### config.mk
export PLATFORM = ihp-sg13g2
export DESIGN_NAME = puf_challenge_sequencer
export DESIGN_NICKNAME = d
export VERILOG_FILES = /design/src/rtl/puf_challenge_sequencer_pkg.sv /design/src/rtl/puf_resp_sync.sv /design/src/rtl/puf_challenge_sequencer.sv
export SDC_FILE = /design/constraint.sdc
export NUM_CORES = 1
export LEC_CHECK = 0
export ABC_AREA = 0
export BUFFER_PORTS_ARGS = -buffer_cell sg13g2_buf_2
export CELL_PAD_IN_SITES_DETAIL_PLACEMENT = 1
export CELL_PAD_IN_SITES_GLOBAL_PLACEMENT = 1
export CORE_MARGIN = 20
export CORE_UTILIZATION = 35
export DETAILED_ROUTE_END_ITERATION = 7
export HOLD_SLACK_MARGIN = 0.1
export PLACE_DENSITY_LB_ADDON = 0.1
export SLEW_MARGIN = 30
export SYNTH_ARGS = -nofsm -noshare
export SYNTH_HDL_FRONTEND = slang
export SYNTH_SLANG_ARGS = --single-unit
### constraint.sdc
create_clock -name iclk -period 3.2 [get_ports iclk]
set_clock_uncertainty 0.15 [all_clocks]
set_input_delay 0.64 -clock iclk [delete_from_list [all_inputs] [get_ports iclk]]
set_output_delay 0.64 -clock iclk [all_outputs]
set_load 0.01 [all_outputs]
### src/rtl/puf_challenge_sequencer_pkg.sv
// Shared definitions for the arbiter-PUF challenge sequencer: FSM state encoding,
// Galois LFSR tap masks per challenge width and the parameter legality rule.
package puf_challenge_sequencer_pkg;

    typedef enum logic [2:0] {
        StIdle   = 3'd0,
        StSetup  = 3'd1,
        StFire   = 3'd2,
        StSample = 3'd3,
        StDecide = 3'd4,
        StDone   = 3'd5
    } state_e;

    // Right-shifting Galois masks for maximal-length sequences; 0 means unsupported width.
    function automatic logic [63:0] lfsr_mask(input int unsigned len);
        case (len)
            8:       return 64'h0000_0000_0000_00B8;
            16:      return 64'h0000_0000_0000_B400;
            24:      return 64'h0000_0000_00E1_0000;
            32:      return 64'h0000_0000_8020_0003;
            default: return 64'h0;
        endcase
    endfunction

    function automatic bit params_legal(input int unsigned c_length,
                                        input int unsigned resp_bits,
                                        input int unsigned votes,
                                        input int unsigned setup_cyc,
                                        input int unsigned settle_cyc);
        return (votes >= 1) && (votes % 2 == 1) && (setup_cyc >= 1) && (settle_cyc >= 3) &&
               (resp_bits >= 2) && (c_length <= 64) && (lfsr_mask(c_length) != 64'h0);
    endfunction

endpackage

### src/rtl/puf_resp_sync.sv
// Two-flop synchronizer bringing the asynchronous arbiter output into the iclk domain.
module puf_resp_sync (
    input  logic iclk,
    input  logic irst_n,
    input  logic iasync,
    output logic osync
);

    logic meta_q;
    logic sync_q;

    always_ff @(posedge iclk or negedge irst_n) begin
        if (!irst_n) begin
            meta_q <= 1'b0;
            sync_q <= 1'b0;
        end else begin
            meta_q <= iasync;
            sync_q <= meta_q;
        end
    end

    assign osync = sync_q;

endmodule

### src/rtl/puf_challenge_sequencer.sv
// Arbiter-PUF sequencer: walks LFSR challenges, times setup and race pulse, and
// majority-votes repeated arbiter samples into one response bit per challenge.
module puf_challenge_sequencer
    import puf_challenge_sequencer_pkg::*;
#(
    parameter int unsigned C_LENGTH   = 16,
    parameter int unsigned RESP_BITS  = 32,
    parameter int unsigned VOTES      = 5,
    parameter int unsigned SETUP_CYC  = 4,
    parameter int unsigned SETTLE_CYC = 8
) (
    input  logic                 iclk,
    input  logic                 irst_n,
    input  logic                 istart,
    input  logic [C_LENGTH-1:0]  iseed,
    input  logic                 iabort,
    output logic [C_LENGTH-1:0]  ochallenge,
    output logic                 opulse,
    input  logic                 iresponse,
    output logic                 obusy,
    output logic                 ovalid,
    input  logic                 iack,
    output logic [RESP_BITS-1:0] oresp,
    output logic                 ounstable
);

    localparam int unsigned CntMax = (SETUP_CYC > SETTLE_CYC) ? SETUP_CYC : SETTLE_CYC;
    localparam int unsigned CntW   = $clog2(CntMax + 1);
    localparam int unsigned VoteW  = $clog2(VOTES + 1);
    localparam int unsigned IdxW   = (RESP_BITS > 1) ? $clog2(RESP_BITS) : 1;

    localparam logic [63:0]         TapMaskFull = lfsr_mask(C_LENGTH);
    localparam logic [C_LENGTH-1:0] TapMask     = TapMaskFull[C_LENGTH-1:0];
    localparam logic [CntW-1:0]     SetupLast   = CntW'(SETUP_CYC - 1);
    localparam logic [CntW-1:0]     SettleLast  = CntW'(SETTLE_CYC - 1);
    localparam logic [VoteW-1:0]    VoteLast    = VoteW'(VOTES - 1);
    localparam logic [VoteW-1:0]    VoteAll     = VoteW'(VOTES);
    localparam logic [VoteW-1:0]    VoteHalf    = VoteW'(VOTES / 2);
    localparam logic [IdxW-1:0]     IdxLast     = IdxW'(RESP_BITS - 1);

    if (!params_legal(C_LENGTH, RESP_BITS, VOTES, SETUP_CYC, SETTLE_CYC)) begin : gen_param_err
        $error("puf_challenge_sequencer: illegal parameter combination");
    end

    state_e                 state_q, state_d;
    logic [CntW-1:0]        cyc_q, cyc_d;
    logic [VoteW-1:0]       vote_q, vote_d;
    logic [VoteW-1:0]       ones_q, ones_d;
    logic [IdxW-1:0]        idx_q, idx_d;
    logic [C_LENGTH-1:0]    chal_q, chal_d;
    logic [RESP_BITS-1:0]   resp_q, resp_d;
    logic                   unst_q, unst_d;
    logic                   resp_sync;
    logic [C_LENGTH-1:0]    chal_next;

    puf_resp_sync u_resp_sync (
        .iclk   (iclk),
        .irst_n (irst_n),
        .iasync (iresponse),
        .osync  (resp_sync)
    );

    assign chal_next = chal_q[0] ? ((chal_q >> 1) ^ TapMask) : (chal_q >> 1);

    always_comb begin
        state_d = state_q;
        cyc_d   = cyc_q;
        vote_d  = vote_q;
        ones_d  = ones_q;
        idx_d   = idx_q;
        chal_d  = chal_q;
        resp_d  = resp_q;
        unst_d  = unst_q;

        unique case (state_q)
            StIdle: begin
                if (istart) begin
                    // An all-zero challenge would lock the LFSR, so substitute all-ones.
                    chal_d  = (iseed == '0) ? '1 : iseed;
                    idx_d   = '0;
                    vote_d  = '0;
                    ones_d  = '0;
                    resp_d  = '0;
                    unst_d  = 1'b0;
                    cyc_d   = '0;
                    state_d = StSetup;
                end
            end
            StSetup: begin
                if (cyc_q == SetupLast) begin
                    cyc_d   = '0;
                    state_d = StFire;
                end else begin
                    cyc_d = cyc_q + 1'b1;
                end
            end
            StFire: begin
                if (cyc_q == SettleLast) begin
                    cyc_d   = '0;
                    state_d = StSample;
                end else begin
                    cyc_d = cyc_q + 1'b1;
                end
            end
            StSample: begin
                ones_d  = ones_q + VoteW'(resp_sync);
                vote_d  = vote_q + 1'b1;
                state_d = (vote_q == VoteLast) ? StDecide : StSetup;
            end
            StDecide: begin
                resp_d[idx_q] = (ones_q > VoteHalf);
                unst_d        = unst_q | ((ones_q != '0) && (ones_q != VoteAll));
                ones_d        = '0;
                vote_d        = '0;
                chal_d        = chal_next;
                if (idx_q == IdxLast) begin
                    state_d = StDone;
                end else begin
                    idx_d   = idx_q + 1'b1;
                    state_d = StSetup;
                end
            end
            StDone: begin
                if (iack) begin
                    state_d = StIdle;
                end
            end
            default: state_d = StIdle;
        endcase

        // Abort wins over everything and freezes the partial result.
        if (iabort) begin
            state_d = StIdle;
            cyc_d   = cyc_q;
            vote_d  = vote_q;
            ones_d  = ones_q;
            idx_d   = idx_q;
            chal_d  = chal_q;
            resp_d  = resp_q;
            unst_d  = unst_q;
        end
    end

    always_ff @(posedge iclk or negedge irst_n) begin
        if (!irst_n) begin
            state_q <= StIdle;
            cyc_q   <= '0;
            vote_q  <= '0;
            ones_q  <= '0;
            idx_q   <= '0;
            chal_q  <= '0;
            resp_q  <= '0;
            unst_q  <= 1'b0;
        end else begin
            state_q <= state_d;
            cyc_q   <= cyc_d;
            vote_q  <= vote_d;
            ones_q  <= ones_d;
            idx_q   <= idx_d;
            chal_q  <= chal_d;
            resp_q  <= resp_d;
            unst_q  <= unst_d;
        end
    end

    assign ochallenge = chal_q;
    assign opulse     = (state_q == StFire) || (state_q == StSample);
    assign obusy      = (state_q != StIdle) && (state_q != StDone);
    assign ovalid     = (state_q == StDone);
    assign oresp      = resp_q;
    assign ounstable  = unst_q;

endmodule

==> impl_metrics.prom, run 1 <==
# TYPE chip_impl_metric gauge
chip_impl_info{name="status",value="complete, but fails checks"} 1
chip_impl_info{name="violations_in_the_final_reports",value="max-fanout violations"} 1
chip_impl_metric{name="setup_ws",unit="ns"} 1.33
chip_impl_metric{name="drt_pre_antenna_iters",unit=""} 4
chip_impl_metric{name="detailed_place_hpwl",unit="mm"} 11.3
chip_impl_metric{name="worst_r2r_path_depth",unit=""} 7
chip_impl_info{name="most-common-layout-cells",value="118 x o21ai_1, 74 x buf_2, 69 x dfrbpq_1"} 1
chip_impl_info{name="rr_startpoint",value="state_q[2]$_DFFE_PN0P_"} 1
chip_impl_metric{name="ratio_of_total_power_to_cell_area",unit="nW/um^2"} 271
chip_impl_info{name="clock-root-buffer",value="buf_4"} 1
chip_impl_metric{name="port-buffer-count",unit=""} 73
chip_impl_metric{name="htree_num_levels",unit=""} 4
chip_impl_info{name="min_path_type",value="flip-flop to flip-flop"} 1
chip_impl_info{name="worstPathCellList",value="buf_1, xnor2_1, nand2b_1, buf_2"} 1
chip_impl_metric{name="synth-seq-area-share",unit="%"} 52.1
chip_impl_info{name="timing.critical_path.slowest_stage_cell",value="dfrbpq_1"} 1
chip_impl_metric{name="min_path_cells",unit=""} 2
chip_impl_metric{name="relSlewSlack",unit="%"} 86.7
chip_impl_metric{name="fillCellCount",unit=""} 1284
chip_impl_metric{name="postSynthRegisterBits",unit=""} 69
chip_impl_info{name="worst_setup_path_endpoint",value="obusy"} 1
chip_impl_metric{name="wire_length_of_the_first_global_routing_pass",unit="mm"} 23.5
chip_impl_metric{name="syn-cell-area",unit="um^2"} 6490
chip_impl_metric{name="worst_setup_hold_path_clk_slew",unit="ns"} 0.03
chip_impl_metric{name="synth.lib_cells_used.distinct",unit=""} 31
chip_impl_metric{name="critPathArrivalTime",unit="ns"} 1.08
chip_impl_metric{name="postSynthAreaPerCell",unit="um^2"} 15.7
chip_impl_metric{name="drt_drc_violations_left",unit=""} 0
chip_impl_metric{name="regToRegSetupSlack",unit="ns"} 1.55
chip_impl_info{name="critPathCaptureType",value="output pin"} 1
chip_impl_metric{name="drv_cap",unit=""} 0
chip_impl_metric{name="p_leak",unit="nW"} 634
chip_impl_metric{name="layout-drive-gt1-share",unit="%"} 19.1
chip_impl_metric{name="finalHoldViolations",unit=""} 0
chip_impl_metric{name="diodes",unit=""} 0
chip_impl_metric{name="cts-root-to-sink-buffers",unit=""} 2
chip_impl_metric{name="timing.critical_path.required",unit="ns"} 2.41
chip_impl_metric{name="rows",unit=""} 35
chip_impl_metric{name="seq_area",unit="um^2"} 3380
chip_impl_metric{name="routed-via-count",unit=""} 3267
chip_impl_info{name="path_class",value="flip-flop to output pin"} 1
chip_impl_metric{name="routed_wl",unit="mm"} 14.8
chip_impl_metric{name="vdd.ir_drop.worst",unit="mV"} 2.86
chip_impl_metric{name="finalWeightedCongestion",unit=""} 0.518
chip_impl_metric{name="number_of_placed_i_o_pins",unit=""} 74
chip_impl_metric{name="chip_width",unit="um"} 176
chip_impl_metric{name="via_per_inst",unit=""} 6.18
chip_impl_metric{name="finalCriticalPeriod",unit="ns"} 1.87
chip_impl_metric{name="grt_pass1_vias",unit=""} 3567
chip_impl_metric{name="tap_cell_count",unit=""} 0
chip_impl_info{name="rsz0062_at_grt",value="false"} 1
chip_impl_metric{name="area_delta_synth_final",unit="%"} 18.3
chip_impl_info{name="worstReg2RegEnd",value="oresp[29]$_DFFE_PN0P_"} 1
chip_impl_metric{name="critical-path-max-stage-delay",unit="ns"} 0.27
chip_impl_metric{name="maxSlewViolCount",unit=""} 0
chip_impl_metric{name="worst_skew_pair.late_latency",unit="ns"} 0.33
chip_impl_metric{name="cts_buffers",unit=""} 17
chip_impl_metric{name="fin_nets",unit=""} 542
chip_impl_metric{name="global_route.usage.total",unit="%"} 6.69
chip_impl_metric{name="timing.critical_path.fanout_max",unit=""} 8
chip_impl_metric{name="clock-sinks",unit=""} 69
chip_impl_metric{name="die_area",unit="um^2"} 31000
chip_impl_info{name="startpoint_type",value="flip-flop"} 1
chip_impl_metric{name="setup-violations-final",unit=""} 0
chip_impl_metric{name="design_power_total",unit="mW"} 2.08
chip_impl_metric{name="fp.dieH",unit="um"} 176
chip_impl_metric{name="path_buf_inv",unit=""} 2
chip_impl_metric{name="fp.coreArea",unit="um^2"} 18000
chip_impl_metric{name="drtIter0Drc",unit=""} 170
chip_impl_metric{name="detail-route-antenna-nets",unit=""} 0
chip_impl_info{name="cts_tree",value="done"} 1
chip_impl_metric{name="drv_fanout",unit=""} 1
chip_impl_metric{name="drt-wirelength-per-cell",unit="um"} 28.0
chip_impl_info{name="layout.cells.most_common",value="o21ai_1"} 1
chip_impl_metric{name="synth_warnings",unit=""} 1
chip_impl_metric{name="path_depth",unit=""} 4
chip_impl_info{name="ys_dominant_reg_cell",value="dfrbpq_1"} 1
chip_impl_metric{name="tightestPinTransition",unit="ns"} 0.333
chip_impl_metric{name="synth_nets",unit=""} 435
chip_impl_metric{name="grt_max_degree",unit=""} 17
chip_impl_info{name="cpLargestDelayFamily",value="buffers and inverters"} 1
chip_impl_metric{name="grt-ovfl-total",unit=""} 0
chip_impl_metric{name="timing.fmax",unit="MHz"} 535
chip_impl_metric{name="grt_antenna_before_repair",unit=""} 0
chip_impl_metric{name="initial_core_util",unit="%"} 36.1
chip_impl_metric{name="timing.setup.tns",unit="ns"} 0
chip_impl_metric{name="timing.final.crit_share",unit="%"} 58.4
chip_impl_info{name="worstSetupStartpoint",value="state_q[2]$_DFFE_PN0P_"} 1
chip_impl_metric{name="synthCells",unit=""} 413
chip_impl_metric{name="detailedPlace.worstSlack",unit="ns"} 1.21
chip_impl_metric{name="multi_input_area",unit="um^2"} 2750
==> logic make-up (layout without fill, tap and decap cells) <==
kind of cell	Yosys count	in the layout	share of synthesized area [%]
xor+xnor	6	6	1.34
mux	2	2	0.559
buf+inv	48	164	5.43
simple gates	125	125	17.3
compound gates	163	163	23.3
flops	69	69	52.1
==> flip-flops by register name, summed over array words and instances (netlist names) <==
register and count:
ounstable 1, vote_q 3, cyc_q 4, idx_q 5, u_resp_sync.meta_q 1, u_resp_sync.osync 1
oresp 32, ones_q 3, state_q 3, ochallenge 16
==> through the flow <==
stage	cells	hold slack [ns]	utilization (%)	instance area [um^2]
2_1_floorplan	413	0.0336	-	6490
3_3_place_gp	500	0.0388	40.1	7210
3_5_place_dp	500	0.0356	40.1	7210
4_1_cts	529	0.146	42.7	7670
5_1_grt	529	0.159	42.7	7670
6_report	529	0.141	42.7	7670
==> power breakdown <==
part,internal (mW),switching [mW]
clock network,0.387,0.255
registers,1.24,0.0325
logic,0.0797,0.0923
==> worst min path at each step <==
stage / startpoint / to / slack [ns]
floorplan: u_resp_sync.meta_q$_DFF_PN0_ / u_resp_sync.osync$_DFF_PN0_ / 0.03
global placement: u_resp_sync.meta_q$_DFF_PN0_ / u_resp_sync.osync$_DFF_PN0_ / 0.04
detailed placement: u_resp_sync.meta_q$_DFF_PN0_ / u_resp_sync.osync$_DFF_PN0_ / 0.04
CTS: oresp[16]$_DFFE_PN0P_ / oresp[16]$_DFFE_PN0P_ / 0.15
global route: oresp[19]$_DFFE_PN0P_ / oresp[19]$_DFFE_PN0P_ / 0.16
finish: oresp[16]$_DFFE_PN0P_ / oresp[16]$_DFFE_PN0P_ / 0.14
==> tightest hold or removal path, cell delays in order (launching register included) <==
cell and delay [ns]:
dfrbpq_1 0.18, o21ai_1 0.04, o21ai_1 0.04
==> area by class of cell <==
cell class / instances / area share (%)
Sequential cell: 69 / 44.0
Multi-Input combinational cell: 296 / 35.9
Timing Repair Buffer: 113 / 12.6
Clock buffer: 17 / 5.11
Inverter: 23 / 1.63
Clock inverter: 11 / 0.780
==> what timing repair did <==
action | in CTS | in global routing
resized for setup | 0 | 0
hold buffers | 1 | 0
hold endpoints to repair | 1 | 0
setup buffers | 0 | 0
==> routing by layer <==
| metal | up-vias | track usage, % | part of all wire, % | wire (um) |
|---|---|---|---|---|
| Metal5 | - | 0 | 0 | 0 |
| Metal4 | 0 | 0 | 0.64 | 95 |
| Metal3 | 32 | 10.7 | 45 | 6740 |
| Metal2 | 1528 | 16.8 | 54 | 7980 |
| Metal1 | 1707 | - | - | - |
==> synthesized netlist by cell type, types with 5 or more instances <==
| cell | instances | share of area, % |
|---|---|---|
| a22oi_1 | 5 | 0.84 |
| and2_1 | 5 | 0.70 |
| nand2_1 | 30 | 3.4 |
| nor2_1 | 19 | 2.1 |
| nand2_2 | 6 | 1.0 |
| or2_1 | 8 | 1.1 |
| nand2b_1 | 26 | 3.6 |
| buf_2 | 8 | 1.1 |
| a21oi_1 | 35 | 4.9 |
| dfrbpq_1 | 69 | 52 |
| nand3_1 | 7 | 0.98 |
| buf_1 | 14 | 1.6 |
| o21ai_1 | 118 | 17 |
| nor4_1 | 5 | 0.84 |
| inv_1 | 23 | 1.9 |
Note: power is estimated with default switching activity, not from simulation.
==> run 2: changes to the inputs <==
- clock period: 3.2 -> 1.6 ns (I/O delays scaled with it)
==> run 2 against run 1 <==
  * Design area rose by 7.0%
  * Via count rose by 6.4%
  * Critical endpoint is now ochallenge[3]$_DFFE_PN0P_
  * Largest power group unchanged
  * Clock power rose by 100%
  * Combinational power rose by 130%
  * The run still ends with max-fanout violations unresolved
  * Highest routed layer unchanged
  * Power rose by 100%
  * Hold slack improved by 0.00094 ns
  * Register-to-register slack got worse by 1.4 ns
==> impl_metrics.prom, run 2 (synthesis results as in run 1) <==
# TYPE chip_impl_metric gauge
chip_impl_metric{name="drv_cap",unit=""} 0
chip_impl_info{name="layout.cells.most_common",value="o21ai_1"} 1
chip_impl_metric{name="fp.coreArea",unit="um^2"} 18000
chip_impl_metric{name="regToRegSetupSlack",unit="ns"} 0.18
chip_impl_metric{name="critical-path-max-stage-delay",unit="ns"} 0.36
chip_impl_metric{name="timing.fmax",unit="MHz"} 638
chip_impl_info{name="path_class",value="input port to flip-flop"} 1
chip_impl_info{name="violations_in_the_final_reports",value="max-fanout violations"} 1
chip_impl_info{name="startpoint_type",value="input port"} 1
chip_impl_metric{name="hold-worst-slack",unit="ns"} 0.142
chip_impl_metric{name="layout.core_utilization",unit="%"} 45.7
chip_impl_info{name="rsz0062_at_grt",value="false"} 1
chip_impl_metric{name="fillCellCount",unit=""} 1269
chip_impl_metric{name="detailed_place_hpwl",unit="mm"} 11.6
chip_impl_metric{name="maxSlewViolCount",unit=""} 0
chip_impl_info{name="timing.critical_path.slowest_stage_cell",value="dlygate4sd3_1"} 1
chip_impl_metric{name="htree_num_levels",unit=""} 4
chip_impl_metric{name="worst_setup_hold_path_clk_slew",unit="ns"} 0.03
chip_impl_metric{name="detailedPlace.worstSlack",unit="ns"} -0.0951
chip_impl_info{name="min_path_type",value="flip-flop to flip-flop"} 1
chip_impl_metric{name="number_of_placed_i_o_pins",unit=""} 74
chip_impl_metric{name="finalWeightedCongestion",unit=""} 0.519
chip_impl_metric{name="global_route.usage.total",unit="%"} 6.82
chip_impl_metric{name="timing.final.crit_share",unit="%"} 97.9
chip_impl_info{name="cts_tree",value="done"} 1
chip_impl_metric{name="chip_width",unit="um"} 176
chip_impl_info{name="clock-root-buffer",value="buf_4"} 1
chip_impl_metric{name="drt-wirelength-per-cell",unit="um"} 27.2
chip_impl_metric{name="ratio_of_total_power_to_cell_area",unit="nW/um^2"} 514
chip_impl_info{name="worstPathCellList",value="dlygate4sd3_1, buf_2, nor4_1, nand4_1, nand2_2, buf_1, o21ai_1, o21ai_1"} 1
chip_impl_metric{name="routed-via-count",unit=""} 3475
chip_impl_metric{name="rows",unit=""} 35
chip_impl_metric{name="grt_max_degree",unit=""} 17
chip_impl_metric{name="cts_buffers",unit=""} 17
chip_impl_metric{name="final_cell_count_no_fill",unit=""} 567
chip_impl_metric{name="cts-root-to-sink-buffers",unit=""} 2
chip_impl_metric{name="tightestPinTransition",unit="ns"} 0.365
chip_impl_metric{name="layout-drive-gt1-share",unit="%"} 21.0
chip_impl_metric{name="relSlewSlack",unit="%"} 85.5
chip_impl_metric{name="finalCriticalPeriod",unit="ns"} 1.57
chip_impl_metric{name="diodes",unit=""} 0
chip_impl_metric{name="placed_cells",unit=""} 515
chip_impl_metric{name="setup_ws",unit="ns"} 0.0338
chip_impl_metric{name="vdd.ir_drop.worst",unit="mV"} 5.57
chip_impl_metric{name="fin_nets",unit=""} 580
chip_impl_metric{name="finalHoldViolations",unit=""} 0
chip_impl_metric{name="timing.critical_path.fanout_max",unit=""} 6
chip_impl_metric{name="final_cell_area",unit="um^2"} 8210
chip_impl_metric{name="routed_wl",unit="mm"} 15.4
chip_impl_metric{name="drt_pre_antenna_iters",unit=""} 4
chip_impl_metric{name="via_per_inst",unit=""} 6.13
chip_impl_metric{name="drv_fanout",unit=""} 1
chip_impl_metric{name="area_delta_synth_final",unit="%"} 26.6
chip_impl_metric{name="initial_core_util",unit="%"} 36.1
chip_impl_info{name="worst_path_most_repeated_cell",value="o21ai_1"} 1
chip_impl_metric{name="worst_skew_pair.late_latency",unit="ns"} 0.33
chip_impl_metric{name="grt_pass1_vias",unit=""} 3667
chip_impl_metric{name="drt_drc_violations_left",unit=""} 0
chip_impl_metric{name="tap_cell_count",unit=""} 0
chip_impl_metric{name="detailed_place.area",unit="um^2"} 7370
chip_impl_metric{name="drtIter0Drc",unit=""} 158
chip_impl_info{name="most-common-layout-cells",value="118 x o21ai_1, 82 x buf_2, 67 x dfrbpq_1"} 1
chip_impl_metric{name="clock-sinks",unit=""} 69
chip_impl_metric{name="fp.dieH",unit="um"} 176
chip_impl_metric{name="grt-ovfl-total",unit=""} 0
chip_impl_metric{name="timing.setup.tns",unit="ns"} 0
chip_impl_info{name="status",value="complete, but fails checks"} 1
chip_impl_metric{name="detail-route-antenna-nets",unit=""} 0
chip_impl_metric{name="design_power_total",unit="mW"} 4.22
chip_impl_metric{name="largest_register_ff_count",unit=""} 32
chip_impl_metric{name="wire_length_of_the_first_global_routing_pass",unit="mm"} 24.2
chip_impl_metric{name="setup-violations-final",unit=""} 0
chip_impl_info{name="critPathCaptureType",value="flip-flop"} 1
chip_impl_metric{name="port-buffer-count",unit=""} 73
chip_impl_metric{name="p_leak",unit="nW"} 604
chip_impl_metric{name="timing.critical_path.required",unit="ns"} 1.65
chip_impl_metric{name="critPathArrivalTime",unit="ns"} 1.61
chip_impl_metric{name="grt_antenna_before_repair",unit=""} 0
chip_impl_metric{name="die_area",unit="um^2"} 31000
==> run 2: cell types whose count changed in the layout (fill, tap and decap cells not counted), moves of 4 or more <==
cell,before,now
buf_1,38,44
buf_2,74,82
buf_4,1,5
dlygate4sd3_1,1,20
==> run 2: worst max-delay path: cells and delay by family <==
kind / cells / cell delay (ns)
AO/OA/AOI/OAI: 2 / 0.17
buffers and inverters: 3 / 0.58
AND/OR/NAND/NOR: 3 / 0.54
==> run 2: area by class of cell <==
type	count	area, um^2	share of cell area, %
Clock buffer	17	392	4.77
Inverter	23	125	1.52
Multi-Input combinational cell	296	2780	33.8
Timing Repair Buffer	151	1470	17.9
Clock inverter	11	59.9	0.729
Sequential cell	69	3380	41.2
==> run 2: worst paths after layout <==
kind	startpoint	end	cells past startpoint
max	iseed[11]	ochallenge[3]$_DFFE_PN0P_	8
min	oresp[25]$_DFFE_PN0P_	oresp[25]$_DFFE_PN0P_	2
max reg2reg	state_q[2]$_DFFE_PN0P_	ones_q[2]$_DFFE_PN0P_	8
min reg2reg	oresp[25]$_DFFE_PN0P_	oresp[25]$_DFFE_PN0P_	2
max in group asynchronous	irst_n	ochallenge[9]$_DFFE_PN0P_	4
min in group asynchronous	irst_n	oresp[0]$_DFFE_PN0P_	2
==> run 2: where the power goes <==
group | internal (mW) | switching (mW)
Clock | 0.773 | 0.516
Sequential | 2.47 | 0.0639
Combinational | 0.196 | 0.197
==> run 2: repair_timing <==
item	CTS	global route
hold buffers	20	0
endpoints found under the setup margin	1	12
hold endpoints to repair	21	0
setup buffers	0	4
resized for setup	1	6
pin swaps	0	2
==> run 2: per-layer routing <==
metal	vias to the layer above	wire length, um	GRT usage, %
Metal5	-	0	0
Metal4	0	157	0.0293
Metal3	38	7050	11.1
Metal2	1655	8220	16.9
Metal1	1782	-	-
==> run 3: changes to the inputs <==
- CTS_BUF_LIST: not set -> sg13g2_buf_8 sg13g2_buf_16
==> run 3 against run 2 <==
  * The flow still finishes with violations (max-fanout violations)
  * Combinational power fell by 6.9%
  * Hold slack worse by 0.019 ns
  * Clock power is 67% higher
  * Die area stayed put
  * Sequential cell count unchanged
  * Clock-buffer cell count stayed put
  * Largest cell class unchanged
==> impl_metrics.prom, run 3 (synthesis results as in run 1) <==
# TYPE chip_impl_metric gauge
chip_impl_info{name="status",value="complete, but fails checks"} 1
chip_impl_info{name="violations_in_the_final_reports",value="max-fanout violations"} 1
chip_impl_metric{name="timing.critical_path.required",unit="ns"} 1.13
chip_impl_metric{name="tightestPinTransition",unit="ns"} 0.342
chip_impl_metric{name="drt_drc_violations_left",unit=""} 0
chip_impl_metric{name="relSlewSlack",unit="%"} 86.4
chip_impl_info{name="most-common-layout-cells",value="118 x o21ai_1, 82 x buf_2, 69 x dfrbpq_1"} 1
chip_impl_info{name="cpLargestDelayFamily",value="buffers and inverters"} 1
chip_impl_metric{name="worst_setup_hold_path_clk_slew",unit="ns"} 0.03
chip_impl_metric{name="layout-drive-gt1-share",unit="%"} 21.1
chip_impl_metric{name="timing.fmax",unit="MHz"} 665
chip_impl_metric{name="via_per_inst",unit=""} 6.19
chip_impl_metric{name="routed-via-count",unit=""} 3378
chip_impl_metric{name="chip_width",unit="um"} 176
chip_impl_info{name="timing.critical_path.slowest_stage_cell",value="dfrbpq_1"} 1
chip_impl_metric{name="wire_length_of_the_first_global_routing_pass",unit="mm"} 23.7
chip_impl_metric{name="design_power_total",unit="mW"} 5.05
chip_impl_metric{name="p_leak",unit="nW"} 609
chip_impl_metric{name="timing.final.crit_share",unit="%"} 94.0
chip_impl_metric{name="critical-path-max-stage-delay",unit="ns"} 0.23
chip_impl_metric{name="initial_core_util",unit="%"} 36.1
chip_impl_metric{name="drtIter0Drc",unit=""} 137
chip_impl_metric{name="fillCellCount",unit=""} 1259
chip_impl_metric{name="layout.core_utilization",unit="%"} 45.8
chip_impl_metric{name="timing.critical_path.fanout_max",unit=""} 6
chip_impl_metric{name="clock-sinks",unit=""} 69
chip_impl_metric{name="grt-ovfl-total",unit=""} 0
chip_impl_info{name="worstPathCellList",value="buf_2, buf_1, xnor2_1, nand2b_1, buf_2"} 1
chip_impl_metric{name="total_internal_power",unit="mW"} 4.16
chip_impl_metric{name="rows",unit=""} 35
chip_impl_metric{name="fin_nets",unit=""} 559
chip_impl_info{name="path_class",value="flip-flop to output pin"} 1
chip_impl_info{name="critPathCaptureType",value="output pin"} 1
chip_impl_info{name="worst_path_most_repeated_cell",value="buf_2"} 1
chip_impl_metric{name="drv_fanout",unit=""} 1
chip_impl_metric{name="worst_skew_pair.late_latency",unit="ns"} 0.29
chip_impl_metric{name="cts-root-to-sink-buffers",unit=""} 2
chip_impl_metric{name="cts_buffers",unit=""} 17
chip_impl_metric{name="drt-wirelength-per-cell",unit="um"} 27.5
chip_impl_metric{name="finalCriticalPeriod",unit="ns"} 1.50
chip_impl_metric{name="pwr-share-seq",unit="%"} 50.3
chip_impl_info{name="startpoint_type",value="flip-flop"} 1
chip_impl_metric{name="largest_register_ff_count",unit=""} 32
chip_impl_metric{name="fp.coreArea",unit="um^2"} 18000
chip_impl_metric{name="routed_wl",unit="mm"} 15.0
chip_impl_metric{name="detailed_place_hpwl",unit="mm"} 11.6
chip_impl_info{name="rsz0062_at_grt",value="false"} 1
chip_impl_metric{name="detail-route-antenna-nets",unit=""} 0
chip_impl_metric{name="final_cell_count_no_fill",unit=""} 546
chip_impl_metric{name="finalWeightedCongestion",unit=""} 0.519
chip_impl_metric{name="fp.dieH",unit="um"} 176
chip_impl_metric{name="hold-worst-slack",unit="ns"} 0.123
chip_impl_metric{name="ratio_of_total_power_to_cell_area",unit="nW/um^2"} 614
chip_impl_metric{name="grt_pass1_vias",unit=""} 3595
chip_impl_info{name="layout.cells.most_common",value="o21ai_1"} 1
chip_impl_metric{name="pwr-share-comb",unit="%"} 7.3
chip_impl_metric{name="path_buf_inv",unit=""} 3
chip_impl_metric{name="htree_num_levels",unit=""} 4
chip_impl_metric{name="number_of_placed_i_o_pins",unit=""} 74
chip_impl_metric{name="grt_max_degree",unit=""} 17
chip_impl_metric{name="grt_antenna_before_repair",unit=""} 0
chip_impl_metric{name="die_area",unit="um^2"} 31000
chip_impl_metric{name="drv_cap",unit=""} 0
chip_impl_metric{name="timing.setup.tns",unit="ns"} 0
chip_impl_metric{name="maxSlewViolCount",unit=""} 0
chip_impl_info{name="min_path_type",value="input port to flip-flop"} 1
chip_impl_info{name="clock-root-buffer",value="buf_8"} 1
chip_impl_metric{name="setup-violations-final",unit=""} 0
chip_impl_metric{name="area_delta_synth_final",unit="%"} 27.0
chip_impl_metric{name="vdd.ir_drop.worst",unit="mV"} 15.6
chip_impl_metric{name="placed_cells",unit=""} 515
chip_impl_metric{name="critPathArrivalTime",unit="ns"} 1.03
chip_impl_metric{name="p_sw",unit="uW"} 889
chip_impl_metric{name="global_route.usage.total",unit="%"} 6.69
chip_impl_metric{name="tap_cell_count",unit=""} 0
chip_impl_metric{name="diodes",unit=""} 0
chip_impl_metric{name="port-buffer-count",unit=""} 73
chip_impl_metric{name="drt_pre_antenna_iters",unit=""} 4
chip_impl_metric{name="power.switching_fraction",unit="%"} 17.6
chip_impl_metric{name="power_frac_clock",unit="%"} 42.5
chip_impl_metric{name="postCtsSetupRepairBufs",unit=""} 0
chip_impl_info{name="cts_tree",value="done"} 1
chip_impl_metric{name="finalHoldViolations",unit=""} 0
==> run 3: changes by cell type in the layout (fill, tap and decap cells not counted) <==
cell / before / now
nor4_1: 3 / 5
dlygate4sd3_1: 20 / 3
buf_8: 17 / 2
dfrbpq_1: 67 / 69
buf_16: 0 / 16
buf_1: 44 / 40
dfrbpq_2: 2 / 0
nor4_2: 3 / 1
buf_4: 5 / 4
==> run 3: cell type report <==
cell class,instances,area [um^2],area share [%]
timing repair buffer,130,1160,14.1
clock buffer,17,749,9.10
sequential,69,3380,41.0
clock inverter,11,59.9,0.727
multi-input combinational,296,2760,33.5
inverter,23,125,1.52
==> run 3: final timing paths <==
kind	cells after the start	to	slack, ns	start
worst max-delay path	5	obusy	0.1	state_q[2]$_DFFE_PN0P_
worst min-delay path	3	ochallenge[11]$_DFFE_PN0P_	0.12	iseed[11]
worst max register to register	8	ones_q[2]$_DFFE_PN0P_	0.16	state_q[2]$_DFFE_PN0P_
worst min register to register	2	oresp[16]$_DFFE_PN0P_	0.14	oresp[16]$_DFFE_PN0P_
max in group asynchronous	3	state_q[2]$_DFFE_PN0P_	0.83	irst_n
min in group asynchronous	1	oresp[0]$_DFFE_PN0P_	0.14	irst_n
==> run 3: what timing repair did <==
action                                  4_1_cts  5_1_grt
hold buffers                                  3        0
hold endpoints to repair                      4        0
endpoints found under the setup margin        0        4
gates resized for setup                       0        3
==> run 3: through the flow <==
step | area (um^2) | setup slack [ns]
floorplan | 6490 | 0.317
global placement | 7360 | -0.0156
detailed placement | 7370 | -0.0951
CTS | 8230 | 0.0337
global route | 8240 | 0.0142
finish | 8240 | 0.0961
==> run 3: power groups by stage <==
stage	sequential (mW)	combinational, mW	clock, mW
finish	2.54	0.366	2.15
global route	2.55	0.404	2.26
CTS	2.54	0.372	2.17
detailed placement	2.56	0.369	0
global placement	2.56	0.356	0
floorplan	2.56	0.172	0
==> run 3: worst min-delay path: cells and delay by family <==
family	cells	cell delay (ns)
AO/OA/AOI/OAI	2	0.14
buffers and inverters	1	0.06
==> run 3: metal layers <==
metal	vias to the layer above	global-route usage, %	routed length [um]
Metal4	0	0	131
Metal2	1599	16.4	7920
Metal1	1745	-	-
Metal5	-	0	0
Metal3	34	11.0	6970
